==> config.mk <==
export PLATFORM = ihp-sg13g2
export DESIGN_NAME = bless_inject_ctrl
export DESIGN_NICKNAME = d
export VERILOG_FILES = /design/src/rtl/bless_inject_ctrl.sv
export SDC_FILE = /design/constraint.sdc
export NUM_CORES = 1
export LEC_CHECK = 0
export ABC_AREA = 1
export BUFFER_PORTS_ARGS = -buffer_cell sg13g2_buf_2
export CORE_MARGIN = 35
export CORE_UTILIZATION = 30
export DETAILED_ROUTE_END_ITERATION = 6
export MAX_ROUTING_LAYER = Metal4
export PLACE_DENSITY = 0.53
export SYNTH_ARGS = -nofsm -noshare
export SYNTH_HDL_FRONTEND = slang
export SYNTH_SLANG_ARGS = --single-unit
==> constraint.sdc <==
create_clock -name clk -period 1.42 [get_ports clk]
set_clock_uncertainty 0.05 [all_clocks]
set_input_delay 0.284 -clock clk [delete_from_list [all_inputs] [get_ports clk]]
set_output_delay 0.284 -clock clk [all_outputs]
set_load 0.02 [all_outputs]
==> src/rtl/bless_inject_ctrl.sv <==
// Local-port injection controller for the bufferless router.
// PE flits are queued in a small FIFO and presented on router port 4 for a
// single cycle whenever the router reports a free slot. Consecutive blocked
// cycles are counted so the throttling logic can see injection starvation.
module bless_inject_ctrl #(
  parameter int unsigned CTRL_W       = 24,
  parameter int unsigned DATA_W       = 32,
  parameter int unsigned VALID_BIT    = 23,
  parameter int unsigned DEPTH        = 4,
  parameter int unsigned STARVE_LIMIT = 8,
  parameter int unsigned CNT_W        = 4,
  localparam int unsigned PTR_W       = $clog2(DEPTH),
  localparam int unsigned OCC_W       = PTR_W + 1
) (
  input  logic              clk,
  input  logic              rst,
  input  logic              pe_valid,
  input  logic [CTRL_W-1:0] pe_ctrl,
  input  logic [DATA_W-1:0] pe_data,
  output logic              pe_ready,
  input  logic              port4_ready,
  output logic [CTRL_W-1:0] inj_ctrl,
  output logic [DATA_W-1:0] inj_data,
  output logic [OCC_W-1:0]  occupancy,
  output logic              starved
);

  localparam logic [CNT_W-1:0] Limit = CNT_W'(STARVE_LIMIT);
  localparam logic [OCC_W-1:0] Full  = OCC_W'(DEPTH);

  typedef enum logic [1:0] {StIdle, StSend, StStall, StStarved} state_e;

  logic [CTRL_W-1:0] ctrl_mem [DEPTH];
  logic [DATA_W-1:0] data_mem [DEPTH];

  logic [PTR_W-1:0]  wr_ptr_q, rd_ptr_q;
  logic [OCC_W-1:0]  occ_q, occ_d;
  logic [CNT_W-1:0]  cnt_q, cnt_d;
  logic [CTRL_W-1:0] inj_ctrl_q;
  logic [DATA_W-1:0] inj_data_q;
  logic [CTRL_W-1:0] head_ctrl;
  state_e            state_q, state_d;

  logic empty, full, push_stored, pop;

  assign empty = (occ_q == '0);
  assign full  = (occ_q == Full);

  // Held low during reset so nothing is accepted while state is being cleared.
  assign pe_ready    = rst & ~full;
  // Flits with the valid bit clear are handshaken but never stored.
  assign push_stored = pe_valid & pe_ready & pe_ctrl[VALID_BIT];
  // Pop decision uses pre-edge occupancy: a flit pushed this edge cannot leave on it.
  assign pop         = ~empty & port4_ready;

  assign occupancy = occ_q;
  assign inj_ctrl  = inj_ctrl_q;
  assign inj_data  = inj_data_q;
  assign starved   = (state_q == StStarved);

  // Head flit as presented to the router, valid bit forced on.
  always_comb begin
    head_ctrl            = ctrl_mem[rd_ptr_q];
    head_ctrl[VALID_BIT] = 1'b1;
  end

  // Next occupancy, starvation count and post-edge FSM state.
  always_comb begin
    occ_d = occ_q + OCC_W'(push_stored) - OCC_W'(pop);

    cnt_d = '0;
    if (!empty && !port4_ready) begin
      cnt_d = (cnt_q >= Limit) ? Limit : cnt_q + CNT_W'(1);
    end

    state_d = StIdle;
    if (occ_d != '0) begin
      if (cnt_d == Limit)            state_d = StStarved;
      else if (pop || cnt_d == '0)   state_d = StSend;
      else                           state_d = StStall;
    end
  end

  // FIFO storage; contents are don't-care while empty, so no reset needed.
  always_ff @(posedge clk) begin
    if (push_stored) begin
      ctrl_mem[wr_ptr_q] <= pe_ctrl;
      data_mem[wr_ptr_q] <= pe_data;
    end
  end

  // Pointers, occupancy, counter, FSM and the registered injection outputs.
  always_ff @(posedge clk or negedge rst) begin
    if (!rst) begin
      wr_ptr_q   <= '0;
      rd_ptr_q   <= '0;
      occ_q      <= '0;
      cnt_q      <= '0;
      inj_ctrl_q <= '0;
      inj_data_q <= '0;
      state_q    <= StIdle;
    end else begin
      if (push_stored) wr_ptr_q <= wr_ptr_q + PTR_W'(1);
      if (pop)         rd_ptr_q <= rd_ptr_q + PTR_W'(1);
      occ_q   <= occ_d;
      cnt_q   <= cnt_d;
      state_q <= state_d;
      if (pop) begin
        inj_ctrl_q <= head_ctrl;
        inj_data_q <= data_mem[rd_ptr_q];
      end else begin
        inj_ctrl_q <= '0;
        inj_data_q <= '0;
      end
    end
  end

endmodule

---- Yosys cells after proc, flatten, opt, wreduce, memory -nomap -nowiden ----
Memory sizes are Yosys's and may differ from the RTL's.
Cells that the tools add are included.
storage, ports and cells
  flip-flop bits (word level) ............. 69
  memory bits (writable) .................. 224
  input bits .............................. 60
  output and inout bits ................... 61
  word-level logic and storage cells ...... 40
  memories ................................ 2
cells by class
  $add $sub $neg .......................... 5
  $lt $le $gt $ge ......................... 1
  eq/ne operators ......................... 3
  mux-type cells .......................... 9
  bitwise gates (word level) .............. 6
  reductions and logical operators ........ 7
memories
  memory    depth  bits a word  rd ports  clocked after Yosys merged registers in  write ports  RTL line  text
  data_mem  4      32           1         0                                        1            34        logic [DATA_W-1:0] data_mem [DEPTH];
  ctrl_mem  4      24           1         0                                        1            33        logic [CTRL_W-1:0] ctrl_mem [DEPTH];
operators with widths
  operator                                      number
  2-to-1 mux 32 bit                             1
  2-to-1 mux 24 bit                             1
  2-to-1 mux 4 bit                              2
  2-to-1 mux 2 bit                              3
  adder 2 x 1 -> 2 bit (second input constant)  2
  adder 4 x 1 -> 4 bit (second input constant)  1
  AND 1 bit                                     4
  equality test 4 bit (second input constant)   1
  >= comparator 4 bit (second input constant)   1
  zero test 4 bit                               1
  adder 3 x 1 -> 3 bit                          1
  equality test 3 bit (second input constant)   1
  zero test 3 bit                               1
  nonzero test 3 bit                            1
  subtractor 3 x 1 -> 3 bit                     1
  equality test 2 bit (second input constant)   1
  zero test 1 bit                               2
  2-to-1 mux 1 bit                              2
  NOT 1 bit                                     2
  logical AND 1 bit                             1
  logical OR 1 bit                              1

---- Logic depth before layout (Yosys ltp) ----
Gate-level depths: netlist (run 1).
  depth after elaboration ................. 9
  depth in mapped cells ................... 11
  depth with buffers taken out ............ 11

---- Worst setup path before layout (run 1) ----
Ideal clock, no wire load.
  kind .................................... flip-flop to flip-flop
  start ................................... reg occ_q[1], in the netlist occupancy[1]
  end ..................................... reg state_q[0]
  library setup time ...................... 0.123 ns
  arrival ................................. 1.054 ns
  required time ........................... 1.247 ns
  slack ................................... 0.193 ns
  stages on the path, launching flop included .. 10
  buffers on the path ..................... 0
  period minus slack after synthesis ...... 1.227 ns
  path through ............................ dfrbpq_1 -> nor2_2 -> a21oi_1 -> nand3_1 -> a21oi_1 -> nand2_1 -> nand2_1 -> nand2_1 -> nand2_2 -> a21oi_1
on the way
  longest elaborated chain between the ends .. 9
  elaborated cells between the ends (all ways) .. 20
  those cells by class .................... add/sub: 2; eq/ne: 2; mux: 4; bitwise: 6; reduce/logical: 6
RTL lines
  item                       RTL line  text
  start, declared            37        logic [OCC_W-1:0] occ_q, occ_d;
  start signal, assigned     97        occ_q <= '0;
  start signal, assigned     105       occ_q <= occ_d;
  equality test 3 bit        47        assign full = (occ_q == Full);
  NOT 1 bit                  50        assign pe_ready = rst & ~full;
  AND 1 bit                  50
  net pe_ready               20        output logic pe_ready,
  AND 1 bit (2 in a row)     52        assign push_stored = pe_valid & pe_ready & pe_ctrl[VALID_BIT];
  adder 3 x 1 -> 3 bit       69        occ_d = occ_q + OCC_W'(push_stored) - OCC_W'(pop);
  subtractor 3 x 1 -> 3 bit  69
  nonzero test 3 bit         77        if (occ_d != '0) begin
  2-to-1 mux 2 bit           77
  net state_d[0]             42        state_e state_q, state_d;
  end signal, assigned       101       state_q <= StIdle;
  end signal, assigned       107       state_q <= state_d;
  end, declared              42
The timed path passes the listed nets, and every way through them passes these cells.
A chain may end at the register's enable or synchronous reset.

---- Worst setup path after layout (run 1) ----
  start ................................... reg occ_q[0], in the netlist occupancy[0]
  end ..................................... reg state_q[0]
on the way
  longest elaborated chain between the ends .. 9
  elaborated cells between the ends (all ways) .. 20
  those cells by class .................... add/sub: 2; eq/ne: 2; mux: 4; bitwise: 6; reduce/logical: 6
RTL lines
  item                         RTL line
  equality test 3 bit          47
  NOT 1 bit                    50
  AND 1 bit                    50
  AND 1 bit (2 in a row)       52
  adder 3 x 1 -> 3 bit         69
  subtractor 3 x 1 -> 3 bit *  69
  net occ_d[1]                 37
  nonzero test 3 bit *         77
  2-to-1 mux 2 bit *           77
  net state_d[0]               42
The timed path passes the listed nets; every way through them passes the cells marked *.

==> results of run 1 <==
## worst max-delay path, delay by kind of cell, from the launching register on
kind	cells	cell delay [ps]
buffers and inverters	1	120
and+or+nand+nor	5	390
xor gates and xnor gates	1	180
DFF	1	200
AOI/OAI and AO/OA	2	210
## layout make-up
cell class,count,share of cell area (%)
Inverter,126,2.39
Clock buffer,50,7.21
Tie cell,220,5.56
Multi-Input combinational cell,816,24.5
Timing Repair Buffer,304,11.0
Sequential cell,289,49.3
Clock inverter,1,0.0189
## synth_stat cells
| cell type | instances | share of area (%) |
|---|---|---|
| nand2_1 | 227 | 7.2 |
| nand2b_1 | 111 | 4.4 |
| a21oi_1 | 115 | 4.6 |
| buf_4 | 44 | 2.8 |
| nor2_2 | 3 | 0.14 |
| nor2b_1 | 2 | 0.079 |
| inv_2 | 1 | 0.032 |
| nor3_1 | 1 | 0.040 |
| xnor2_1 | 6 | 0.38 |
| nand3_1 | 60 | 2.4 |
| tiehi | 1 | 0.032 |
| dfrbpq_1 | 289 | 62 |
| o21ai_1 | 275 | 11 |
| nor2_1 | 6 | 0.19 |
| inv_1 | 125 | 3.0 |
| xor2_1 | 2 | 0.13 |
| nand2_2 | 8 | 0.38 |
| buf_2 | 4 | 0.16 |
| buf_1 | 45 | 1.4 |
## registers in the layout, indices dropped and copies added (netlist names)
name,cells
cnt_q,4
ctrl_mem,92
data_mem,128
inj_ctrl,24
inj_data,32
occupancy,3
rd_ptr_q,2
state_q,2
wr_ptr_q,2
## report_power, final
part	total (µW)	switching [µW]	internal [µW]
clock network	7060	2420	4650
logic	7290	4150	3140
registers	17600	1170	16400
## metal layers
metal / vias to the layer above / wire, µm / track usage, %
Metal2: 4152 / 25100 / 11.8
Metal4: 0 / 187 / 0
Metal5: - / 0 / -
Metal3: 48 / 19900 / 7.95
Metal1: 5278 / - / -
## repair_timing
item,in CTS,in global routing
setup buffers,2,1
endpoints found under the setup margin,28,1
pin swaps,0,1
## stage by stage
stage | util (%) | area (µm²)
after global routing | 38.3 | 28700
after CTS | 38.2 | 28700
final | 38.3 | 28700
after detailed placement | 35.5 | 26600
after floorplan | - | 24500
after global placement | 35.5 | 26600
## cells by family (layout without fill, tap and decap cells)
family / after synthesis / in the layout / share of synthesized area [%]
other: 1 / 220 / 0.0317
AND/OR/NAND/NOR: 418 / 418 / 14.8
buffers and inverters: 219 / 481 / 7.38
flip-flops: 289 / 289 / 61.8
AO/OA/AOI/OAI: 390 / 390 / 15.5
XOR/XNOR: 8 / 8 / 0.507
## path summary, 6_finish.rpt
path                                             start                   endpoint  slack, ps  depth (start not counted)
worst max-delay path            occupancy[0]$_DFF_PN0_       state_q[0]$_DFF_PN0_        130                          9
worst min-delay path                       pe_ctrl[13]  ctrl_mem[3][13]$_DFFE_PP_        160                          3
worst max register to register  occupancy[0]$_DFF_PN0_       state_q[0]$_DFF_PN0_        130                          9
worst min register to register      cnt_q[0]$_DFF_PN0_         cnt_q[0]$_DFF_PN0_        220                          1
max in group asynchronous                          rst      inj_ctrl[9]$_DFF_PN0_        390                          4
min in group asynchronous                          rst         cnt_q[1]$_DFF_PN0_        370                          2
==> impl_metrics.json, run 1 <==
{
  "finalPower_uw": 31900,
  "slew_violations": 0,
  "crit_chain": "nor2_2 > nand2_2 > nand3_1 > buf_1 > nand2_2 > a21oi_1 > xor2_1 > nor2_2 > a21oi_1",
  "numCtsBuffers": 46,
  "fmax_ghz": 0.776,
  "final_cells": 1806,
  "wirelength_mm": 45.3,
  "viasPerCell": 5.25,
  "drtAntennaViolNets": 0,
  "ys_seq_area_share_pct": 61.8,
  "dieArea_um2": 120000,
  "postSynthCellCount": 1325,
  "cts_buffer_depth": 3,
  "antenna_cells": 0,
  "cts_sinks": 289,
  "die_h_um": 346,
  "netlist_area_um2": 22900,
  "cp-start-kind": "flip-flop",
  "dp_hpwl_mm": 35.2,
  "syn2layout_area_growth_pct": 25.5,
  "io_buffers": 120,
  "globalplace.congestion": 0.613,
  "cts_root_buffer": "buf_8",
  "grt_overflow_total": 0,
  "syn_avg_cell_area_um2": 17.3,
  "grt_usage_pct": 6.69,
  "slew_headroom_pct": 90.1,
  "ctsResizeCount": 0,
  "crit_type": "flip-flop to flip-flop",
  "cts_tree": "built",
  "layout.nets": 1863,
  "htreeDepth": 3,
  "start_util_pct": 30.5,
  "path_clk_slew_ps": 30,
  "drv_cap": 0,
  "clock_latency_ps": 320,
  "multi_input_area_um2": 7040,
  "grt_pass1_wl_mm": 69.2,
  "worstMarginPinSlew_ps": 249,
  "place_ws_ps": -135,
  "hold_viol": 0,
  "hp-class": "primary input to flip-flop",
  "top_level_ports": 121,
  "p_per_area_nw_per_um2": 1110,
  "grt_pass1_vias": 10225,
  "holdWs_ps": 156,
  "power.leakage_uw": 3.05,
  "seq_area_um2": 14200,
  "die_w_um": 346,
  "path_max_fanout": 4,
  "fin_setup_tns_ps": 0,
  "mostFrequentLayoutCells": "dfrbpq_1 (289), o21ai_1 (275), nand2_1 (227), tiehi (220), buf_2 (139)",
  "layout-drive-gt1-share_pct": 14.7,
  "synth.distinct_cells": 19,
  "drv_fanout": 0,
  "drtPass1Iterations": 4,
  "finalWorstSetupSlack_ps": 132,
  "drc": 0,
  "fill_cells": 4786,
  "synth-seq-cells": 289,
  "crit_required_ps": 1560,
  "dp_cells": 1752,
  "status": "finished clean",
  "final-setup-viol-count": 0,
  "finalCriticalPeriod_ps": 1290,
  "fin_crit_sh_pct": 90.7,
  "via_count": 9478,
  "taps": 0,
  "antenna_found_initial": 0,
  "critPathMaxStageDelay_ps": 200,
  "ir_drop_v": 0.0118,
  "grt_max_degree": 9,
  "cp-end-kind": "flip-flop",
  "yosysWarnings": 1,
  "core_um2": 75100,
  "initialDrtViolationCount": 297,
  "worstPathArrival_ps": 1430,
  "cp_slowest_cell": "dfrbpq_1",
  "layout_commonest_cell": "dfrbpq_1",
  "hold_buffers": 0,
  "rows": 72,
  "wl_per_cell_um": 25.1
}
Power figures use the tool's default switching activity.
==> run 2, diff against run 1 <==
ABC_AREA = not set   (was 1)
GPL_TIMING_DRIVEN = 0   (was not set)
==> run 2 against run 1 <==
First-iteration DRC count fell by 32%. Critical path depth rose by 4. Combinational power fell by 2%. Clock power rose by 0.8%. Area after synthesis fell by 1.4%. Non-clock buffer count fell by 61. Via count fell by 29%. Design area fell by 0.33%. Critical path type is now primary input to flip-flop.
==> impl_metrics.json, run 2 <==
{
  "syn2layout_area_growth_pct": 26.9,
  "largest-register": "data_mem",
  "place_ws_ps": -1910,
  "synth_top_area_share_pct": 62.7,
  "initialDrtViolationCount": 201,
  "yosysWarnings": 1,
  "power.leakage_uw": 3.05,
  "cts_tree": "built",
  "cp-end-kind": "flip-flop",
  "largest_reg_flops": 128,
  "crit_required_ps": 1570,
  "critPathMaxStageDelay_ps": 140,
  "cp-start-kind": "primary input",
  "cp_slowest_cell": "nand3b_1",
  "fill_cells": 4316,
  "holdWs_ps": 93.4,
  "antenna_cells": 0,
  "p_clk_share_pct": 22.7,
  "final_cells": 1195,
  "p_int_uw": 25300,
  "rr_startpoint": "occupancy[1]$_DFF_PN0_",
  "fmax_ghz": 0.712,
  "worstMarginPinSlew_ps": 321,
  "dp_hpwl_mm": 32.5,
  "drc": 0,
  "mostFrequentLayoutCells": "dfrbpq_1 (286), tiehi (220), mux2_1 (214), buf_2 (131), buf_16 (65)",
  "synth_top_area_cell": "dfrbpq_1",
  "numCtsBuffers": 46,
  "io_buffers": 120,
  "clock_latency_ps": 320,
  "slew_violations": 0,
  "synth_common_cells": "dfrbpq_1 (289), mux2_1 (214), and2_1 (60)",
  "dp_cells": 1131,
  "globalplace.congestion": 0.616,
  "start_util_pct": 30.7,
  "reg2reg_to": "ctrl_mem[2][8]$_DFFE_PP_",
  "netlist_area_um2": 22600,
  "status": "finished clean",
  "crit_top_cell": "buf_8",
  "synthFlopType": "dfrbpq_1",
  "crit_family": "buffers and inverters",
  "via_count": 6706,
  "seqPwrFrac_pct": 54.6,
  "drv_fanout": 0,
  "path_clk_slew_ps": 30,
  "reg2regPathDepth": 9,
  "drtPass1Iterations": 5,
  "layout_commonest_cell": "dfrbpq_1",
  "rows": 71,
  "p_per_area_nw_per_um2": 1100,
  "die_w_um": 344,
  "wirelength_mm": 43.9,
  "synth.most_common_cell": "dfrbpq_1",
  "drtAntennaViolNets": 0,
  "grt_pass1_vias": 7856,
  "grt_pass1_wl_mm": 63.6,
  "cts_root_buffer": "buf_8",
  "hp-class": "primary input to async pin",
  "path_buf_inv": 9,
  "grt_usage_pct": 6.70,
  "fin_crit_sh_pct": 98.9,
  "taps": 0,
  "path_max_fanout": 8,
  "final-setup-viol-count": 0,
  "syn_avg_cell_area_um2": 30.8,
  "layout.nets": 1252,
  "r2r_slack_ps": 70,
  "crit_type": "primary input to flip-flop",
  "antenna_found_initial": 0,
  "ir_drop_v": 0.0125,
  "finalWorstSetupSlack_ps": 16.0,
  "cts_sinks": 289,
  "synth.area.top_cells": "dfrbpq_1 (63%), mux2_1 (17%), mux4_1 (9.3%)",
  "comb_power_share_pct": 22.8,
  "switchingPower_uw": 6140,
  "htreeDepth": 3,
  "grt_max_degree": 9,
  "netSwitchingFraction_pct": 19.5,
  "viasPerCell": 5.61,
  "synth.distinct_cells": 31,
  "crit_chain": "buf_16 > buf_16 > buf_8 > buf_8 > nand3_1 > buf_4 > a21oi_2 > nand3b_1 > buf_8 > buf_8 > buf_16 > buf_4 > mux2_1",
  "wl_per_cell_um": 36.8,
  "layout-drive-gt1-share_pct": 22.8,
  "grt_overflow_total": 0,
  "synth-seq-cells": 289,
  "drv_cap": 0,
  "hold_viol": 0,
  "ys_seq_area_share_pct": 62.7,
  "cts_buffer_depth": 3,
  "die_h_um": 344,
  "worstPathArrival_ps": 1550,
  "fin_setup_tns_ps": 0,
  "top_level_ports": 121,
  "core_um2": 73600,
  "slew_headroom_pct": 87.2,
  "postSynthCellCount": 734,
  "dieArea_um2": 119000,
  "finalCriticalPeriod_ps": 1400
}
==> run 2: cell count changes in the layout (fill, tap and decap cells not counted), sizes merged, moves of 3 or more <==
| cell | previous run | this run |
|---|---|---|
| buf | 354 | 293 |
| nor2 | 9 | 5 |
| inv | 127 | 4 |
| nand2 | 235 | 5 |
| nand2b | 111 | 2 |
| and2 | 0 | 60 |
| nand3 | 60 | 5 |
| xnor2 | 6 | 3 |
| mux4 | 0 | 55 |
| o21ai | 275 | 5 |
| nor3 | 1 | 5 |
| nor2b | 2 | 5 |
| mux2 | 0 | 220 |
| a21oi | 115 | 8 |
==> run 2: power groups by stage <==
stage               clock, µW  combinational, µW  sequential, µW
floorplan                   0               4960           17200
global placement            0               6730           17200
detailed placement          0               7000           17300
CTS                      7240               7290           17200
global route             7540               7790           17400
finish                   7120               7150           17100
==> run 2: metrics by stage <==
step           cell area (µm²)  utilization [%]  total power, µW
2_1_floorplan            24200                -            22100
3_3_place_gp             25300             34.3            24000
3_5_place_dp             25700             34.9            24300
4_1_cts                  28400             38.6            31700
5_1_grt                  28600             38.9            32700
6_report                 28600             38.9            31400
==> run 2: cells by family (layout without fill, tap and decap cells) <==
logic type / Yosys count / after routing / synth area share, %
AO/OA/AOI/OAI: 16 / 16 / 0.731
buffers and inverters: 55 / 297 / 5.42
XOR/XNOR: 5 / 5 / 0.321
other: 1 / 220 / 0.0321
flip-flops: 289 / 289 / 62.7
AND/OR/NAND/NOR: 93 / 93 / 3.78
multiplexers: 275 / 275 / 27.0
==> run 2: how the worst max path moves through the flow <==
stage	startpoint	to	slack [ps]	depth (start not counted)
finish	rst	ctrl_mem[2][8]$_DFFE_PP_	20	13
global route	rst	ctrl_mem[1][1]$_DFFE_PP_	-4	14
CTS	occupancy[0]$_DFF_PN0_	data_mem[3][8]$_DFFE_PP_	3	10
detailed placement	rst	data_mem[1][23]$_DFFE_PP_	-1910	15
global placement	rst	ctrl_mem[0][7]$_DFFE_PP_	-1060	8
floorplan	pe_ctrl[23]	ctrl_mem[1][0]$_DFFE_PP_	190	8
==> run 2: layout make-up <==
cell class / count / area, µm² / area share [%]
Multi-Input combinational cell: 389 / 7200 / 25.1
Clock inverter: 1 / 5.44 / 0.0190
Sequential cell: 289 / 14200 / 49.4
Clock buffer: 50 / 2070 / 7.23
Buffer: 50 / 1190 / 4.17
Tie cell: 220 / 1600 / 5.57
Inverter: 3 / 16.3 / 0.0570
Timing Repair Buffer: 193 / 2400 / 8.37
==> run 2: worst reg2reg max path, stage delays in order (launching register included) <==
cell and delay (ps):
dfrbpq_2 200, buf_8 90, nor2_2 50, a21oi_2 110, nand3b_1 140, buf_8 120, buf_8 110, buf_16 100
buf_4 110, mux2_1 140
==> run 2: what timing repair did <==
action | 4_1_cts | 5_1_grt
hold buffers | 0 | 0
resized for setup | 113 | 14
pin swaps | 7 | 5
endpoints found under the setup margin | 279 | 171
setup buffers | 9 | 7
==> run 2: layer usage <==
metal	wire length (µm)	global-route usage (%)
Metal2	22700	11.2
Metal3	21000	8.47
Metal4	241	0.0142
Metal5	0	-
==> run 3, diff against run 2 <==
CELL_PAD_IN_SITES_DETAIL_PLACEMENT = 0   (was not set)
CELL_PAD_IN_SITES_GLOBAL_PLACEMENT = 2   (was not set)
CORE_MARGIN = not set   (was 35)
PLACE_DENSITY = 0.63   (was 0.53)
==> run 3 against run 2 <==
Via count is 0.69% higher. First-iteration DRC count shrank 8.5%. Sequential power barely moved. Critical path depth is 3 lower. Combinational power barely moved. Design area is 0.39% higher. Clock power is essentially flat. Worst setup slack gained 83 ps. Routed wire length shrank 4.5%.
==> impl_metrics.json, run 3 (synthesized netlist as in run 2, its figures left out) <==
{
  "dieArea_um2": 95700,
  "dp_hpwl_mm": 29.9,
  "via_count": 6752,
  "cp-end-kind": "flip-flop",
  "finalCriticalPeriod_ps": 1320,
  "io_buffers": 120,
  "cts_buffer_depth": 3,
  "top_layer_used": "Metal4",
  "syn2layout_area_growth_pct": 27.4,
  "largest-register": "data_mem",
  "r2r_slack_ps": 100,
  "cp-start-kind": "flip-flop",
  "drv_fanout": 0,
  "layout_commonest_cell": "dfrbpq_1",
  "grt_pass1_vias": 7723,
  "fmax_ghz": 0.757,
  "layout.nets": 1261,
  "path_max_fanout": 8,
  "start_util_pct": 30.3,
  "grt_max_degree": 9,
  "cts_sinks": 289,
  "p_per_area_nw_per_um2": 1090,
  "grt_overflow_total": 0,
  "crit_family": "buffers and inverters",
  "wl_metal2_mm": 22.2,
  "status": "finished clean",
  "wirelength_mm": 41.9,
  "reg2regPathDepth": 10,
  "grt_pass1_wl_mm": 61.8,
  "seq_area_um2": 14200,
  "wl_per_cell_um": 34.8,
  "reg2reg_to": "ctrl_mem[1][20]$_DFFE_PP_",
  "die_h_um": 309,
  "place_ws_ps": -2040,
  "hold_depth": 2,
  "slew_violations": 0,
  "antenna_found_initial": 0,
  "hp-class": "primary input to flip-flop",
  "cp_slowest_cell": "dfrbpq_2",
  "initialDrtViolationCount": 184,
  "path_clk_slew_ps": 30,
  "top_level_ports": 121,
  "drtAntennaViolNets": 0,
  "rows": 72,
  "crit_required_ps": 1570,
  "layout-drive-gt1-share_pct": 22.5,
  "path_buf_inv": 6,
  "mostFrequentLayoutCells": "dfrbpq_1 (286), tiehi (220), mux2_1 (214), buf_2 (132), buf_16 (66)",
  "grt_usage_pct": 8.02,
  "crit_type": "flip-flop to flip-flop",
  "min_to": "data_mem[3][0]$_DFFE_PP_",
  "multi_input_area_um2": 7190,
  "htreeDepth": 3,
  "dpl-instance-area_um2": 25700,
  "worstMarginPinSlew_ps": 315,
  "drc": 0,
  "antenna_cells": 0,
  "drv_cap": 0,
  "hp-start": "pe_data[0]",
  "fill_cells": 4427,
  "taps": 0,
  "fin_crit_sh_pct": 93.0,
  "finalWorstSetupSlack_ps": 99.0,
  "core_um2": 74500,
  "final-setup-viol-count": 0,
  "ir_drop_v": 0.0138,
  "crit_chain": "buf_8 > nor2_2 > a21oi_2 > and3_1 > buf_8 > buf_16 > buf_16 > buf_16 > buf_8 > mux2_1",
  "hold_viol": 0,
  "numCtsBuffers": 46,
  "route.metal4.wl_um": 204,
  "cts_root_buffer": "buf_8",
  "largest_reg_flops": 128,
  "die_w_um": 309,
  "globalplace.congestion": 0.592,
  "slew_headroom_pct": 87.4,
  "viasPerCell": 5.61,
  "post-route-cell-area_um2": 28800,
  "wl_metal3_mm": 19.6,
  "rr_startpoint": "occupancy[0]$_DFF_PN0_",
  "drtPass1Iterations": 4,
  "cts_tree": "built",
  "worstPathArrival_ps": 1470,
  "clock_latency_ps": 320,
  "power.leakage_uw": 3.09,
  "critPathMaxStageDelay_ps": 200
}
-- run 3: cell count changes in the layout (fill, tap and decap cells not counted) --
cell | previous run | this run
buf_1 | 35 | 45
buf_4 | 21 | 14
buf_8 | 41 | 45
buf_16 | 65 | 66
buf_2 | 131 | 132
nor3_1 | 3 | 4
nor3_2 | 2 | 1
-- run 3: layout make-up --
class | count | share of cell area [%]
Inverter | 3 | 0.0568
Clock buffer | 50 | 7.21
Timing Repair Buffer | 202 | 8.78
Buffer | 50 | 4.12
Tie cell | 220 | 5.55
Multi-Input combinational cell | 389 | 25.0
Sequential cell | 289 | 49.3
Clock inverter | 1 | 0.0189
-- run 3: per-stage QoR --
stage | hold WS, ps | instances | setup TNS, ps | power, µW | util (%)
after global routing | 76.9 | 1204 | -144 | 32800 | 38.6
after CTS | 87.1 | 1188 | 0 | 31600 | 38.4
after global placement | 229 | 1073 | -261450 | 23900 | 33.9
after detailed placement | 232 | 1132 | -414950 | 24200 | 34.5
after floorplan | 212 | 953 | 0 | 22100 | -
final | 133 | 1204 | 0 | 31400 | 38.6
-- run 3: where the power goes --
| group | switching (µW) | total (µW) | internal [µW] |
|---|---|---|---|
| registers | 1080 | 17100 | 16100 |
| logic | 2530 | 7130 | 4600 |
| clock network | 2480 | 7130 | 4650 |
| total | 6090 | 31400 | 25300 |
-- run 3: routing by layer --
metal	track usage (%)	vias to the layer above
Metal2	13.4	3049
Metal5	-	-
Metal4	0	0
Metal3	10.1	33
Metal1	-	3670
-- run 3: worst max path at each step --
stage / start / endpoint / slack [ps] / cells past startpoint
6_report: occupancy[0]$_DFF_PN0_ / ctrl_mem[1][20]$_DFFE_PP_ / 100 / 10
5_1_grt: occupancy[1]$_DFF_PN0_ / data_mem[1][23]$_DFFE_PP_ / -20 / 10
4_1_cts: occupancy[0]$_DFF_PN0_ / data_mem[1][30]$_DFFE_PP_ / 4 / 11
3_5_place_dp: rst / ctrl_mem[1][11]$_DFFE_PP_ / -2040 / 15
3_3_place_gp: rst / data_mem[1][27]$_DFFE_PP_ / -1140 / 9
2_1_floorplan: pe_ctrl[23] / ctrl_mem[1][0]$_DFFE_PP_ / 190 / 8
-- run 3: repair_timing --
item	CTS	global route
gates cloned	0	0
gates resized for setup	125	9
setup buffers	7	18
hold endpoints to repair	0	0
pin swaps	3	4
hold buffers	0	0
endpoints found under the setup margin	279	180
